--- src/rtl/led_dimmer.sv ---
// LED dimmer/blinker: gates an active-low LED pattern with an 8-bit PWM and an
// optional blink phase, configured through a small 4-register write bus.
module led_dimmer #(
    parameter int BLINK_W = 24
) (
    input  logic         CLK_I,
    input  logic         RST_I,
    input  logic         WE_I,
    input  logic [1:0]   ADR_I,
    input  logic [31:0]  DAT_I,
    output logic [31:0]  DAT_O,
    input  logic [15:0]  LED_IN,
    output logic [15:0]  LED_OUT
);

    localparam logic [1:0] ADR_CTRL   = 2'd0;
    localparam logic [1:0] ADR_DUTY   = 2'd1;
    localparam logic [1:0] ADR_HALF   = 2'd2;
    localparam logic [1:0] ADR_STATUS = 2'd3;

    logic [1:0]         ctrl_q, ctrl_d;
    logic [7:0]         duty_q, duty_d;
    logic [BLINK_W-1:0] half_q, half_d;
    logic [7:0]         pwm_cnt_q, pwm_cnt_d;
    logic [BLINK_W-1:0] blink_cnt_q, blink_cnt_d;
    logic               phase_q, phase_d;
    logic [15:0]        led_q, led_d;

    logic               wr_ctrl, wr_duty, wr_half;
    logic [BLINK_W-1:0] blink_term;
    logic               pwm_on, gate;
    logic               unused_dat;

    assign unused_dat = ^DAT_I;

    assign wr_ctrl = WE_I && (ADR_I == ADR_CTRL);
    assign wr_duty = WE_I && (ADR_I == ADR_DUTY);
    assign wr_half = WE_I && (ADR_I == ADR_HALF);

    // A half-period of 0 is treated as 1, i.e. terminal count at 0.
    assign blink_term = (half_q == '0) ? '0 : half_q - BLINK_W'(1);

    assign pwm_on = (duty_q == 8'hFF) || (pwm_cnt_q < duty_q);
    assign gate   = ctrl_q[0] ? (pwm_on && phase_q) : 1'b1;
    assign led_d  = ~(~LED_IN & {16{gate}});

    always_comb begin
        ctrl_d      = ctrl_q;
        duty_d      = duty_q;
        half_d      = half_q;
        pwm_cnt_d   = pwm_cnt_q + 8'd1;
        blink_cnt_d = blink_cnt_q;
        phase_d     = phase_q;

        // A BLINK_HALF write beats a simultaneous terminal count.
        if (!ctrl_q[1]) begin
            blink_cnt_d = '0;
            phase_d     = 1'b1;
        end else if (wr_half) begin
            blink_cnt_d = '0;
        end else if (blink_cnt_q == blink_term) begin
            blink_cnt_d = '0;
            phase_d     = ~phase_q;
        end else begin
            blink_cnt_d = blink_cnt_q + BLINK_W'(1);
        end

        if (wr_ctrl) begin
            ctrl_d = DAT_I[1:0];
            if (!DAT_I[1]) begin
                phase_d     = 1'b1;
                blink_cnt_d = '0;
            end
        end
        if (wr_duty) duty_d = DAT_I[7:0];
        if (wr_half) half_d = DAT_I[BLINK_W-1:0];
    end

    always_ff @(posedge CLK_I) begin
        if (RST_I) begin
            ctrl_q      <= '0;
            duty_q      <= 8'hFF;
            half_q      <= '0;
            pwm_cnt_q   <= '0;
            blink_cnt_q <= '0;
            phase_q     <= 1'b1;
            led_q       <= 16'hFFFF;
        end else begin
            ctrl_q      <= ctrl_d;
            duty_q      <= duty_d;
            half_q      <= half_d;
            pwm_cnt_q   <= pwm_cnt_d;
            blink_cnt_q <= blink_cnt_d;
            phase_q     <= phase_d;
            led_q       <= led_d;
        end
    end

    assign LED_OUT = led_q;

    always_comb begin
        DAT_O = '0;
        case (ADR_I)
            ADR_CTRL:   DAT_O = {30'd0, ctrl_q};
            ADR_DUTY:   DAT_O = {24'd0, duty_q};
            ADR_HALF:   DAT_O = 32'(half_q);
            ADR_STATUS: DAT_O = {16'd0, pwm_cnt_q, 7'd0, phase_q};
            default:    DAT_O = '0;
        endcase
    end

endmodule

--- config.mk ---
export PLATFORM = ihp-sg13g2
export DESIGN_NAME = led_dimmer
export DESIGN_NICKNAME = d
export VERILOG_FILES = /design/src/rtl/led_dimmer.sv
export SDC_FILE = /design/constraint.sdc
export NUM_CORES = 1
export LEC_CHECK = 0
export BUFFER_PORTS_ARGS = -buffer_cell sg13g2_buf_4
export CAP_MARGIN = 20
export CORE_ASPECT_RATIO = 2
export CORE_MARGIN = 25
export CORE_UTILIZATION = 35
export CTS_CLUSTER_DIAMETER = 50
export DETAILED_ROUTE_END_ITERATION = 7
export HOLD_SLACK_MARGIN = 0.06
export PLACE_DENSITY = 0.54
export RECOVER_POWER = 50
export SETUP_SLACK_MARGIN = 0.5
export SLEW_MARGIN = 15
export SYNTH_ARGS = -nofsm -noshare
export SYNTH_HDL_FRONTEND = slang
export SYNTH_SLANG_ARGS = --single-unit
--- constraint.sdc ---
create_clock -name CLK_I -period 5.6 [get_ports CLK_I]
set_clock_uncertainty 0.1 [all_clocks]
set_input_delay 1.12 -clock CLK_I [delete_from_list [all_inputs] [get_ports CLK_I]]
set_output_delay 1.12 -clock CLK_I [all_outputs]
set_load 0.02 [all_outputs]
--- ihp-sg13g2_excerpts/config.mk ---
# Excerpt of ihp-sg13g2/config.mk
# A value set with ?= is a default, which the design's own settings replace.
export DONT_USE_CELLS += \
sg13g2_lgcp_1 \
sg13g2_sighold \
sg13g2_slgcp_1 \
sg13g2_dfrbp_2
export MIN_ROUTING_LAYER    ?= Metal2
export MAX_ROUTING_LAYER    ?= Metal5
--- ihp-sg13g2_excerpts/tech.lef ---
# Excerpt of ihp-sg13g2/lef/sg13g2_tech.lef
LAYER Metal2
  TYPE ROUTING ;
  DIRECTION VERTICAL ;
  PITCH 0.48 ;
  WIDTH 0.20 ;
END Metal2
LAYER Metal3
  TYPE ROUTING ;
  DIRECTION HORIZONTAL ;
  PITCH 0.42 ;
  WIDTH 0.20 ;
END Metal3
LAYER Metal4
  TYPE ROUTING ;
  DIRECTION VERTICAL ;
  PITCH 0.48 ;
  WIDTH 0.20 ;
END Metal4
LAYER Metal5
  TYPE ROUTING ;
  DIRECTION HORIZONTAL ;
  PITCH 0.42 ;
  WIDTH 0.20 ;
END Metal5
# Excerpt of ihp-sg13g2/lef/sg13g2_stdcell.lef
SITE CoreSite
  CLASS CORE ;
  SIZE 0.48 BY 3.78 ;
END CoreSite
--- ihp-sg13g2_excerpts/setRC.tcl ---
# Excerpt of ihp-sg13g2/setRC.tcl
# kohm/um and pF/um, for estimates until the routed wires are extracted.
set_layer_rc -layer Metal2 -resistance 2.53519E-03 -capacitance 1.69121E-04
set_layer_rc -layer Metal3 -resistance 1.54329E-03 -capacitance 1.82832E-04
set_layer_rc -layer Metal4 -resistance 6.31424E-04 -capacitance 1.66454E-04
set_layer_rc -layer Metal5 -resistance 6.84051E-04 -capacitance 8.57431E-05
set_wire_rc -signal -resistance 2.07259E-03 -capacitance 1.73072E-04
set_wire_rc -clock -resistance 2.48603E-03 -capacitance 1.44812E-04
--- ihp-sg13g2_excerpts/cells.lib ---
/* Excerpt of the cell library that the flow read, with its values unchanged. Cells: for some kinds
   of gate, the type with the most total area after synthesis of the first run. It also covers part
   of the worst setup path after synthesis of the first run. Delay tables are given for some arcs of
   that path, cut to the rows and columns near its slews and loads. Where several tables fit an
   arc's edges, the slowest sets its delay; tables that set no delay on this path are left out.
   Everything else is left out. */
/* ihp-sg13g2/lib/sg13g2_stdcell_typ_1p20V_25C.lib */
library (sg13g2_stdcell_typ_1p20V_25C) {
  delay_model : table_lookup;
  capacitive_load_unit (1,pf);
  leakage_power_unit : "1pW";
  time_unit : "1ns";
  voltage_unit : "1V";
  nom_temperature : 25;
  nom_voltage : 1.2;
  operating_conditions (sg13g2_stdcell_typ_1p20V_25C) {
    process : 1;
    temperature : 25;
    voltage : 1.2;
  }
  lu_table_template (TIMING_DELAY_7x7ds1) {
    variable_1 : input_net_transition;
    variable_2 : total_output_net_capacitance;
  }
  cell (sg13g2_a21oi_1) {
    area : 9.072;
    cell_leakage_power : 114.477;
    pin (Y) {
      direction : "output";
      function : "!((A1*A2)+B1)";
    }
    pin (A1) {
      direction : "input";
      capacitance : 0.00301392;
    }
    pin (A2) {
      direction : "input";
      capacitance : 0.00304949;
    }
    pin (B1) {
      direction : "input";
      capacitance : 0.00287829;
    }
  }
  cell (sg13g2_buf_1) {
    area : 7.2576;
    pin (X) {
      direction : "output";
      function : "A";
      timing () {
        related_pin : "A";
        timing_sense : positive_unate;
        timing_type : combinational;
        cell_rise (TIMING_DELAY_7x7ds1) {
          index_1 ("0.0186, 0.0966, 0.174");
          index_2 ("0.0234, 0.039, 0.0648, 0.108");
          values ( \
            "0.115315, 0.158891, 0.230819, 0.350969", \
            "0.149228, 0.192875, 0.26469, 0.385024", \
            "0.170779, 0.214343, 0.286279, 0.406452" \
          );
        }
      }
    }
    pin (A) {
      direction : "input";
      capacitance : 0.00226339;
    }
  }
  cell (sg13g2_dfrbpq_1) {
    area : 48.9888;
    cell_leakage_power : 510.516;
    pin (Q) {
      direction : "output";
      function : "IQ";
    }
    pin (CLK) {
      direction : "input";
      capacitance : 0.00276968;
    }
    pin (D) {
      direction : "input";
      capacitance : 0.00141962;
    }
    pin (RESET_B) {
      direction : "input";
      capacitance : 0.00508666;
    }
    ff (IQ,IQN) {
      clear : "RESET_B'";
      clocked_on : "CLK";
      next_state : "D";
    }
  }
  cell (sg13g2_mux4_1) {
    area : 38.1024;
    pin (X) {
      direction : "output";
      function : "(A0*(!S0*!S1))+(A1*(S0*!S1))+(A2*(!S0*S1))+(A3*(S0*S1))";
      timing () {
        related_pin : "S0";
        timing_sense : negative_unate;
        timing_type : combinational;
        when : "(A2 * !A3 * S1)";
        cell_fall (TIMING_DELAY_7x7ds1) {
          index_1 ("0.174, 0.3294, 0.6408");
          index_2 ("0.001, 0.0234");
          values ( \
            "0.259685, 0.3404", \
            "0.296848, 0.377372", \
            "0.352369, 0.433161" \
          );
        }
      }
    }
    pin (A0) {
      direction : "input";
      capacitance : 0.0027824;
    }
    pin (A1) {
      direction : "input";
      capacitance : 0.00275974;
    }
    pin (A2) {
      direction : "input";
      capacitance : 0.00278105;
    }
    pin (A3) {
      direction : "input";
      capacitance : 0.00284281;
    }
    pin (S0) {
      direction : "input";
      capacitance : 0.00824878;
    }
    pin (S1) {
      direction : "input";
      capacitance : 0.00501805;
    }
  }
  cell (sg13g2_nand2_1) {
    area : 7.2576;
    cell_leakage_power : 81.2456;
    pin (Y) {
      direction : "output";
      function : "!(A*B)";
    }
    pin (A) {
      direction : "input";
      capacitance : 0.00288593;
    }
    pin (B) {
      direction : "input";
      capacitance : 0.00297812;
    }
  }
  cell (sg13g2_xnor2_1) {
    area : 14.5152;
    cell_leakage_power : 194.767;
    pin (Y) {
      direction : "output";
      function : "!(A^B)";
    }
    pin (A) {
      direction : "input";
      capacitance : 0.00562179;
    }
    pin (B) {
      direction : "input";
      capacitance : 0.00508831;
    }
  }
}
# Cells and area after synthesis of the first run, for the excerpt's cell types

Instances and area:

| library cell                  | count | total area (sq um) |
|---|---|---|
| dfrbpq_1                      | 83    | 4066.1 |
| xnor2_1                       | 38    | 551.6 |
| nand2_1                       | 74    | 537.1 |
| a21oi_1                       | 41    | 372.0 |
| buf_1                         | 43    | 312.1 |
| mux4_1                        | 2     | 76.2 |
| types not in the excerpt (33) | 350   | 3769.9 |
| all cells                     | 631   | 9684.9 |

# Slew, load and delay along the worst setup path after synthesis of the first run

OpenSTA, ideal clock, no wires.

Path type: input to output
Input arrival: 1.1200 ns

Arc by arc:

| library cell | pins    | transitions  | input transition (ns) | load (pF) | arc delay (ns) | output arrival (ns) |
|---|---|---|---|---|---|---|
| buf_1        | A -> X  | rise -> rise | 0.0000                | 0.0259    | 0.1142         | 1.2342 |
| buf_1        | A -> X  | rise -> rise | 0.1136                | 0.0445    | 0.2128         | 1.4470 |
| mux4_1       | S0 -> X | rise -> fall | 0.1889                | 0.0200    | 0.3317         | 1.7787 |

Arrival time: 1.7787 ns
Required time: 4.3800 ns
Setup slack: 2.6013 ns

==> results of run 1 <==
flip-flops by register name, summed over array words and instances (netlist names):
register,flops
LED_OUT,16
blink_cnt_q,24
ctrl_q,2
duty_q,8
half_q,24
phase_q,1
pwm_cnt_q,8
worst paths after layout:
| check | from | to | slack [ps] | cells past startpoint |
|---|---|---|---|---|
| hold / removal | ctrl_q[1] | ctrl_q[1] | 230 | 2 |
| setup / recovery | ADR_I[0] | DAT_O[9] | 2360 | 6 |
| setup reg to reg | half_q[1] | blink_cnt_q[11] | 2360 | 13 |
| hold reg to reg | ctrl_q[1] | ctrl_q[1] | 230 | 2 |
layout make-up:
cell class	instances	area [um2]
sequential	83	4066
clock inverter	13	70.76
inverter	35	190.5
clock buffer	17	749.3
multi-input combinational	446	4643
tie	91	660.4
timing repair buffer	113	1292
fill	1678	15330
synth_stat cells:
library cell | instances | share of area
and4_1 | 3 | 0.0045
dfrbpq_1 | 83 | 0.42
nand2_1 | 74 | 0.055
buf_1 | 43 | 0.032
or3_2 | 2 | 0.0030
nor2_2 | 23 | 0.026
tielo | 1 | 0.00075
nand3b_1 | 4 | 0.0052
and2_1 | 25 | 0.023
or4_1 | 5 | 0.0075
a21oi_1 | 41 | 0.038
tiehi | 1 | 0.00075
xnor2_1 | 38 | 0.057
nor4_1 | 8 | 0.0090
nor2b_1 | 11 | 0.010
nand2b_1 | 27 | 0.025
nor3_2 | 1 | 0.0017
a221oi_1 | 3 | 0.0045
or2_2 | 1 | 0.0011
a21o_1 | 5 | 0.0066
and3_1 | 3 | 0.0039
buf_16 | 3 | 0.014
nor2_1 | 35 | 0.026
buf_8 | 7 | 0.017
and4_2 | 1 | 0.0017
nand3_1 | 17 | 0.016
buf_4 | 9 | 0.013
mux2_1 | 16 | 0.030
inv_1 | 35 | 0.020
nor4_2 | 6 | 0.013
buf_2 | 3 | 0.0028
xor2_1 | 10 | 0.015
or2_1 | 13 | 0.012
a22oi_1 | 11 | 0.012
nor3_1 | 18 | 0.017
mux2_2 | 2 | 0.0041
mux4_1 | 2 | 0.0079
o21ai_1 | 27 | 0.025
nand4_1 | 14 | 0.016
through the flow:
step                  util  power [uW]  cell area (um2)  hold WS (ps)
detailed placement  0.4069        1000            10990         222.5
global route        0.4322        1683            11670         257.7
floorplan                -       950.1            10330         186.5
finish              0.4322        1627            11670         231.9
CTS                 0.4373        1645            11810         232.3
global placement    0.4069       997.5            10990         210.5
layer usage:
layer,part of all wire,wire [um]
Metal5,0.00022,5
Metal3,0.37,8142
Metal4,0.061,1350
Metal2,0.57,12740
power groups by stage:
stage | logic (uW) | registers (uW) | clock network (uW)
global placement | 175 | 822 | 0
global route | 191 | 817 | 675
floorplan | 133 | 818 | 0
finish | 174 | 815 | 638
CTS | 178 | 816 | 651
detailed placement | 177 | 823 | 0
worst register-to-register path, stage by stage, from the launching register on:
cell      delay, ps
dfrbpq_1        240
nor4_2          290
nand4_1         490
buf_1           240
nor2_2           80
buf_1           190
a21o_1          120
a22oi_1         110
nor4_2          140
nand4_1         240
o21ai_1         280
buf_1           250
buf_1           260
nor2_2           80
kinds of logic after synthesis:
kind of cell | share of synthesized area
AO/OA/AOI/OAI | 0.08707
XOR/XNOR | 0.07194
buffers and inverters | 0.09929
flip-flops | 0.4198
multiplexers | 0.04197
other | 0.001499
AND/OR/NAND/NOR | 0.2784
==> summary.md, run 1 <==
| Metric | Value |
|---|---|
| Ports | just over 100 |
| Critical Path RT | ~4400 ps |
| Critical path class | primary input to primary output |
| Initial antenna violation count | 0 |
| Drt wl/cell | approximately 28 um |
| N_taps | 0 |
| Total core area | ~0.027 mm2 |
| Largest net degree at the start of global routing | 17 |
| CTS Hold Bufs | 0 |
| Fin nets | 840 |
| Slowest stage delay, CP | approximately 220 ps |
| Root buffer cell | buf_8 |
| Hold violation count in the final report | 0 |
| CP bufs+invs | 4 |
| Clk pwr share | 0.392 |
| Critical path cell sequence | buf_1 -> buf_1 -> buf_1 -> mux2_1 -> and2_1 -> buf_4 |
| Leakage | 1.019 uW |
| Number of buffers created by CTS | 17 |
| Power density over cell area | 139.4 mW/mm2 |
| Routability cong. | 0.5489 |
| Pre-Repair DR Iteration Count | 4 |
| Sequential share of the synthesized area | 0.4198 |
| Die height | 285.3 um |
| Slew HR | 0.7779 |
| Post-DRT Antenna Nets | 0 |
| GR Metal4 Demand/Resource | 0.003370 |
| Vias in the first global route | approximately 4500 |
| Clock Sinks | 83 |
| Worst Hold Class | flip-flop to flip-flop |
| Metal2 usage | 0.1823 |
| Crit-path slowest cell | buf_1 |
| H-tree levels | 4 |
| IO buf count | 84 |
| Int Power | 1319 uW |
| Cell family with most CP delay | buffers and inverters |
| DP Worst Slack | 2339 ps |
| Antenna diodes | 0 |
| CP Launch Type | primary input |
| Final Max Slew Viols | 0 |
| FF+latch count, synth | between 80 and 90 |
| Distinct cells, synth | 39 |
| GR Util Metal3 | 0.08266 |
| Total Neg Setup Slack | 0 ps |
| Logic pwr share | 0.107 |
| All-layer global routing usage | 0.06409 |
| Placed cell count | 768 |
| Global route overflow | 0 |
| # rows | 61 |
| Setup WS post-layout | 2360 ps |
| CTS tree | done |
| Busiest grt layer | Metal2 |
| Most frequent cells in the layout | dfrbpq_1, tiehi, nand2_1 |
| Worst path most repeated cell | buf_1 |
| Worst Max-Slew Pin Slew | around 560 ps |
| Failing checks | max-fanout violations |
| Post-CTS setup buffer count | 0 |
| Global-route wire length before repair | 33.09 mm |
| Die X-Extent | 167.6 um |
| DR vias | 4551 |
| Syn Area/Cell | 15.35 um2 |
| Clk buf depth | 2 |
| # DRC | 0 |
| Worst vdd rail ir drop | 3.074 mV |
| Starting Density | 0.3586 |
| Final wirelength | 22.23 mm |
| Die area | ~0.048 mm2 |
| Fmax | 308.7 MHz |
| Synthesis warning total | 1 |
| Post_cts resized | 0 |
| DR iter-0 viols | 304 |
| Max_cap viols | 0 |
| Worst-path clk slew | 30 ps |
| Clock latency on the worst-skew pair | ~300 ps |
| Via density | between 5 and 6 |
| Fraction of layout cells with a size suffix above 1 | 0.1479 |
| Max-fanout violation count | 1 |
| Dpl hpwl | 18.55 mm |
| P&R area growth vs syn | 20.51% |
| RSZ-0062 raised after global routing | no |
| Crit path arrival time | 2020 ps |
| Tmin final | 3240 ps |
| Status | complete, but fails checks |
| P_sw | 307.5 uW |
| Syn Std Cell Area | about 0.0097 mm2 |
| Crit path max fanout | 7 |
| Seq pwr share | 0.501 |
| Fin cells | 798 |
| Switching share of power | 0.1890 |
| Period utilization | 0.5785 |
| Finish-stage setup viols | 0 |
| Cells after synthesis | 631 |
| Setup crit end kind | primary output |
Note: power is estimated with default switching activity, not from simulation.
==> run 2, diff against run 1 <==
ABC_AREA = 1   (was unset)
PLACE_DENSITY = 0.57   (was 0.54)
clock period = 2.6 ns   (was 5.6 ns; I/O delays follow)
==> run 2 against run 1 <==
Register-to-register slack worse by 2300 ps; cell area is 0.73% higher; the flow still finishes with violations (max-fanout violations); via count is 2.0% lower; setup slack lost 2300 ps; non-clock buffer count is 58 higher; wire length decreased by 10%.
==> summary.md, run 2 <==
| Metric | Value |
|---|---|
| Status | complete, but fails checks |
| Failing checks | max-fanout violations |
| Final Cell Area | roughly 0.012 mm2 |
| Total core area | approximately 0.024 mm2 |
| Die X-Extent | 160.3 um |
| Max_cap viols | 0 |
| DP Area | 0.01069 mm2 |
| Max-fanout violation count | 1 |
| Hold path startpoint | pwm_cnt_q[0] |
| Synthesis warning total | 1 |
| Crit path max fanout | 8 |
| Antenna diodes | 0 |
| FF+latch count, synth | 83 |
| P&R area growth vs syn | 38.08% |
| # rows | 57 |
| Final wirelength | 19.95 mm |
| Crit-path slowest cell | dfrbpq_2 |
| Slew HR | 0.8462 |
| Worst Hold Depth | 1 |
| Leakage | roughly 0.80 uW |
| Die area | 0.04337 mm2 |
| Clk buf depth | 2 |
| R2R depth | 28 |
| Most common cell in the netlist | nand2_1 |
| Metal2 usage | 0.1766 |
| GR Metal4 Demand/Resource | 0.001875 |
| Fin nets | about 890 |
| Fmax | about 390 MHz |
| Die height | between 200 and 300 um |
| Final Max Slew Viols | 0 |
| Sequential share of the synthesized area | 0.4775 |
| Total Neg Setup Slack | 0 ps |
| Root buffer cell | buf_8 |
| Share of Yosys cell area claimed by the top area cell type | 0.4775 |
| Crit path arrival time | ~2600 ps |
| Total Power | 3548 uW |
| Top cell type by total area after synthesis | dfrbpq_1 |
| DR iter-0 viols | 372 |
| Cells after synthesis | around 600 |
| Post-DRT Antenna Nets | 0 |
| Critical Path RT | between 2000 and 3000 ps |
| RSZ-0062 raised after global routing | yes |
| Vias in the first global route | 4447 |
| Fin cells | 850 |
| Hold violation count in the final report | 0 |
| Worst path most repeated cell | buf_1 |
| Top FF cell, synth | dfrbpq_1 |
| Synth area leaders | dfrbpq_1, nand2_1, o21ai_1 |
| GR Util Metal3 | 0.08770 |
| Setup crit end kind | flip-flop |
| Worst Hold Class | flip-flop to flip-flop |
| Distinct cells, synth | 29 |
| Dpl hpwl | 16.45 mm |
| Hold slack final | 186.7 ps |
| Routability cong. | between 0.5 and 0.6 |
| End of the worst hold path | pwm_cnt_q[0] |
| Power density over cell area | 301.7 mW/mm2 |
| Starting Density | 0.3611 |
| CTS tree | done |
| Pre-Repair DR Iteration Count | 5 |
| # DRC | 0 |
| Global route overflow | 0 |
| Slowest stage delay, CP | about 190 ps |
| Number of buffers created by CTS | 17 |
| H-tree levels | 4 |
| Critical path class | flip-flop to flip-flop |
| CP Launch Type | flip-flop |
| R2R Path End | blink_cnt_q[18] |
| Syn Area/Cell | about 14 um2 |
| Most frequent cells in the layout | nand2_1, buf_1, tiehi, inv_1, dfrbpq_1 |
| Clock latency on the worst-skew pair | 300 ps |
| Initial antenna violation count | 0 |
| Reg-to-reg startpoint | half_q[1] |
| Worst-path clk slew | 30 ps |
| Leading cell type in the layout, fill and taps excluded | nand2_1 |
| All-layer global routing usage | 0.06386 |
| Largest net degree at the start of global routing | 17 |
| Via density | 5.247 |
| Ports | 101 |
| R2R Setup Slk | between 60 and 70 ps |
| Busiest grt layer | Metal2 |
| Worst Max-Slew Pin Slew | between 300 and 400 ps |
| Tmin final | 2533 ps |
| Worst vdd rail ir drop | 4.538 mV |
| Period utilization | 0.9742 |
| Drt wl/cell | approximately 23 um |
| DR vias | around 4500 |
| Syn Std Cell Area | 0.008515 mm2 |
| Global-route wire length before repair | around 31 mm |
| Clock Sinks | 83 |
| Synth top cells by count | nand2_1, dfrbpq_1, inv_1 |
| Placed cell count | 794 |
| IO buf count | between 80 and 90 |
| Fraction of layout cells with a size suffix above 1 | 0.1706 |
| N_taps | 0 |
| Finish-stage setup viols | 0 |
-- run 2: how the worst max path moves through the flow --
stage | cells past startpoint | startpoint | to | slack (ps)
final | 28 | half_q[1] | blink_cnt_q[18] | 70
after global routing | 28 | half_q[1] | blink_cnt_q[16] | -180
after CTS | 22 | half_q[0] | blink_cnt_q[8] | 70
after detailed placement | 22 | half_q[1] | blink_cnt_q[9] | 70
after global placement | 22 | half_q[1] | blink_cnt_q[3] | 60
after floorplan | 18 | blink_cnt_q[0] | blink_cnt_q[23] | 270
-- run 2: layout make-up --
class,count,area (um2)
fill,1438,11820
sequential,83,4070
multi-input combinational,405,3941
timing repair buffer,171,1885
clock buffer,17,749.3
tie,91,660.4
inverter,70,381.0
clock inverter,13,70.76
-- run 2: kinds of logic (layout without fill, tap and decap cells) --
logic type	after synthesis	after routing	share of synthesized area
xor+xnor	30	30	0.05114
simple gates	270	270	0.2738
flops	83	83	0.4775
other cells	2	91	0.001705
buf+inv	105	271	0.08097
compound gates	105	105	0.1148
-- run 2: worst max-delay path: cells and delay by family (launching register included) --
| kind | cells | cell delay, ps |
|---|---|---|
| buf+inv | 17 | 1190 |
| flops | 1 | 190 |
| simple gates | 11 | 920 |
-- run 2: where the power goes --
| part | switching [uW] | internal (uW) |
|---|---|---|
| Sequential | 18.9 | 1740 |
| Clock | 430 | 935 |
| Combinational | 234 | 186 |
-- run 2: stage by stage --
| stage | util | setup WS (ps) |
|---|---|---|
| after floorplan | - | 273.7 |
| after detailed placement | 0.4534 | 71.79 |
| after CTS | 0.4985 | 65.87 |
| after global placement | 0.4534 | 59.61 |
| after global routing | 0.4986 | -175.6 |
| final | 0.4986 | 66.97 |
-- run 2: timing repair --
action | 4_1_cts | 5_1_grt
gates resized for setup | 14 | 17
setup buffers | 20 | 6
pin swaps | 14 | 18
setup endpoints to repair | 25 | 25
hold buffers | 0 | 0
-- run 2: per-layer routing --
layer | wire (um) | part of all wire
Metal4 | 972 | 0.049
Metal3 | 7640 | 0.38
Metal2 | 11340 | 0.57
Metal5 | 0 | 0
==> run 3, diff against run 2 <==
CTS_BUF_LIST = sg13g2_buf_4   (was unset)
==> run 3 against run 2 <==
The flow still finishes with violations (max-fanout violations); global-route usage about the same; cell area decreased by 5.0%; sequential share of layout area increased by 1.8 points; die area unchanged; clock power decreased by 59%; core utilization decreased by 2.5 points; fmax increased by 1.7%; hold slack improved by 6.5 ps; critical endpoint is now blink_cnt_q[3]; largest cell class unchanged; highest routed layer is now Metal5.
==> summary.md, run 3 (synthesis results as in run 2) <==
| Metric | Value |
|---|---|
| Starting Density | 0.3611 |
| Cell family with most CP delay | buffers and inverters |
| Period utilization | 0.9583 |
| N_taps | 0 |
| Finish-stage setup viols | 0 |
| Dpl hpwl | 16.45 mm |
| # DRC | 0 |
| Crit path max fanout | 7 |
| Root buffer cell | buf_4 |
| Worst Max-Slew Pin Slew | 383.4 ps |
| Crit path arrival time | between 2000 and 3000 ps |
| DR vias | 4429 |
| P&R area growth vs syn | 31.13% |
| Initial antenna violation count | 0 |
| RSZ-0062 raised after global routing | yes |
| DP Area | 0.01069 mm2 |
| Slowest stage delay, CP | approximately 190 ps |
| Worst Hold Class | flip-flop to flip-flop |
| End of the worst hold path | pwm_cnt_q[0] |
| Switching share of power | 0.2053 |
| Tmin final | between 2000 and 2500 ps |
| Drt wl/cell | 23.27 um |
| Critical Path RT | 2670 ps |
| Worst path most repeated cell | buf_1 |
| Fin cells | 846 |
| Status | complete, but fails checks |
| Largest net degree at the start of global routing | 17 |
| P_sw | about 560 uW |
| R2R Path End | blink_cnt_q[3] |
| Most frequent cells in the layout | nand2_1, buf_1, buf_4 |
| R2R Setup Slk | approximately 110 ps |
| Global route overflow | 0 |
| # rows | 57 |
| Worst Hold Depth | 1 |
| Final Cell Area | 0.01117 mm2 |
| Fmax | roughly 400 MHz |
| Seq pwr share | 0.641 |
| Clk pwr share | 0.207 |
| Int Power | 2172 uW |
| Clk buf depth | 2 |
| Placed cell count | ~800 |
| Failing checks | max-fanout violations |
| Ports | 101 |
| Critical path class | flip-flop to flip-flop |
| CTS Hold Bufs | 0 |
| Fin nets | 888 |
| Fillers | 1489 |
| Vias in the first global route | between 4000 and 5000 |
| Setup WS post-layout | about 110 ps |
| Power density over cell area | 244.8 mW/mm2 |
| Routability cong. | roughly 0.55 |
| Total core area | ~0.024 mm2 |
| CP bufs+invs | 17 |
| All-layer global routing usage | 0.06368 |
| Die height | 270.6 um |
| Worst-path clk slew | 50 ps |
| Number of buffers created by CTS | 17 |
| Leading cell type in the layout, fill and taps excluded | nand2_1 |
| Global-route wire length before repair | ~30 mm |
| DP Worst Slack | 71.79 ps |
| Setup crit end kind | flip-flop |
| Post-DRT Antenna Nets | 0 |
| H-tree levels | 4 |
| CTS tree | done |
| IO buf count | 84 |
| Final Max Slew Viols | 0 |
| Hold path startpoint | pwm_cnt_q[0] |
| Via density | 5.235 |
| Clock Sinks | 83 |
| R2R depth | 28 |
| DR iter-0 viols | 310 |
| Max-fanout violation count | 1 |
| Clock latency on the worst-skew pair | between 200 and 300 ps |
| Die X-Extent | 160.3 um |
| Final wirelength | 19.68 mm |
| Max_cap viols | 0 |
| CP Launch Type | flip-flop |
| Leakage | around 0.81 uW |
| Pre-Repair DR Iteration Count | 5 |
| Antenna diodes | 0 |
| Fraction of layout cells with a size suffix above 1 | 0.1655 |
| Reg-to-reg startpoint | half_q[1] |
| Logic pwr share | 0.152 |
| Worst vdd rail ir drop | roughly 4.2 mV |
| Crit-path slowest cell | dfrbpq_2 |
| Hold violation count in the final report | 0 |
| Die area | roughly 0.043 mm2 |
| Slew HR | 0.8471 |
## run 3: changes by cell type in the layout (fill, tap and decap cells not counted), moves of 2 or more
| cell | previous run | this run |
|---|---|---|
| nor4_1 | 4 | 8 |
| nor4_2 | 6 | 2 |
| buf_16 | 16 | 0 |
| buf_8 | 10 | 8 |
| buf_1 | 89 | 86 |
| buf_4 | 67 | 84 |
## run 3: repair_timing
item,in CTS,in global routing
gates cloned,0,0
gates resized for setup,14,10
hold endpoints to repair,0,0
setup endpoints to repair,25,25
setup buffers,20,2
pin swaps,11,20
## run 3: area by class of cell
type / count / area, um2 / area share
repair buffers: 167 / 1840 / 0.1648
clock buffers: 17 / 246.8 / 0.02210
clock inverters: 13 / 70.76 / 0.006337
multi-input cells: 405 / 3897 / 0.3490
flip-flops and latches: 83 / 4070 / 0.3645
inverters: 70 / 381.0 / 0.03412
tie cells: 91 / 660.4 / 0.05915
## run 3: worst register-to-register path, delay by kind of cell, from the launching register on
kind                   cells  stage delay [ps]
AND/OR/NAND/NOR           11              910
buffers and inverters     17             1160
flip-flops                 1              190
## run 3: stage by stage
stage / total power (uW) / util / TNS, ps / hold slack [ps]
final: 2734 / 0.4735 / 0 / 193.3
after global routing: 2862 / 0.4735 / -2395 / 221.4
after CTS: 2757 / 0.4771 / 0 / 196.1
after detailed placement: 2160 / 0.4534 / 0 / 180.6
after global placement: 2156 / 0.4534 / 0 / 180.0
after floorplan: 2004 / - / 0 / 158.6
## run 3: worst max-delay path by stage
| stage | start | endpoint | cells after the start |
|---|---|---|---|
| 2_1_floorplan | blink_cnt_q[0] | blink_cnt_q[23] | 18 |
| 3_3_place_gp | half_q[1] | blink_cnt_q[3] | 22 |
| 3_5_place_dp | half_q[1] | blink_cnt_q[9] | 22 |
| 4_1_cts | half_q[0] | blink_cnt_q[8] | 22 |
| 5_1_grt | half_q[1] | blink_cnt_q[3] | 28 |
| 6_report | half_q[1] | blink_cnt_q[3] | 28 |
## run 3: power groups by stage
| stage | clock network, uW | logic (uW) | registers (uW) |
|---|---|---|---|
| floorplan | 0 | 227 | 1780 |
| global placement | 0 | 381 | 1770 |
| detailed placement | 0 | 384 | 1780 |
| CTS | 589 | 415 | 1750 |
| global route | 646 | 464 | 1750 |
| finish | 565 | 416 | 1750 |
## run 3: layer usage
metal	wire, um	GRT usage	share of wire
Metal5	25	0	0.0013
Metal4	888	0.002291	0.045
Metal3	7591	0.08538	0.39
Metal2	11180	0.1784	0.57
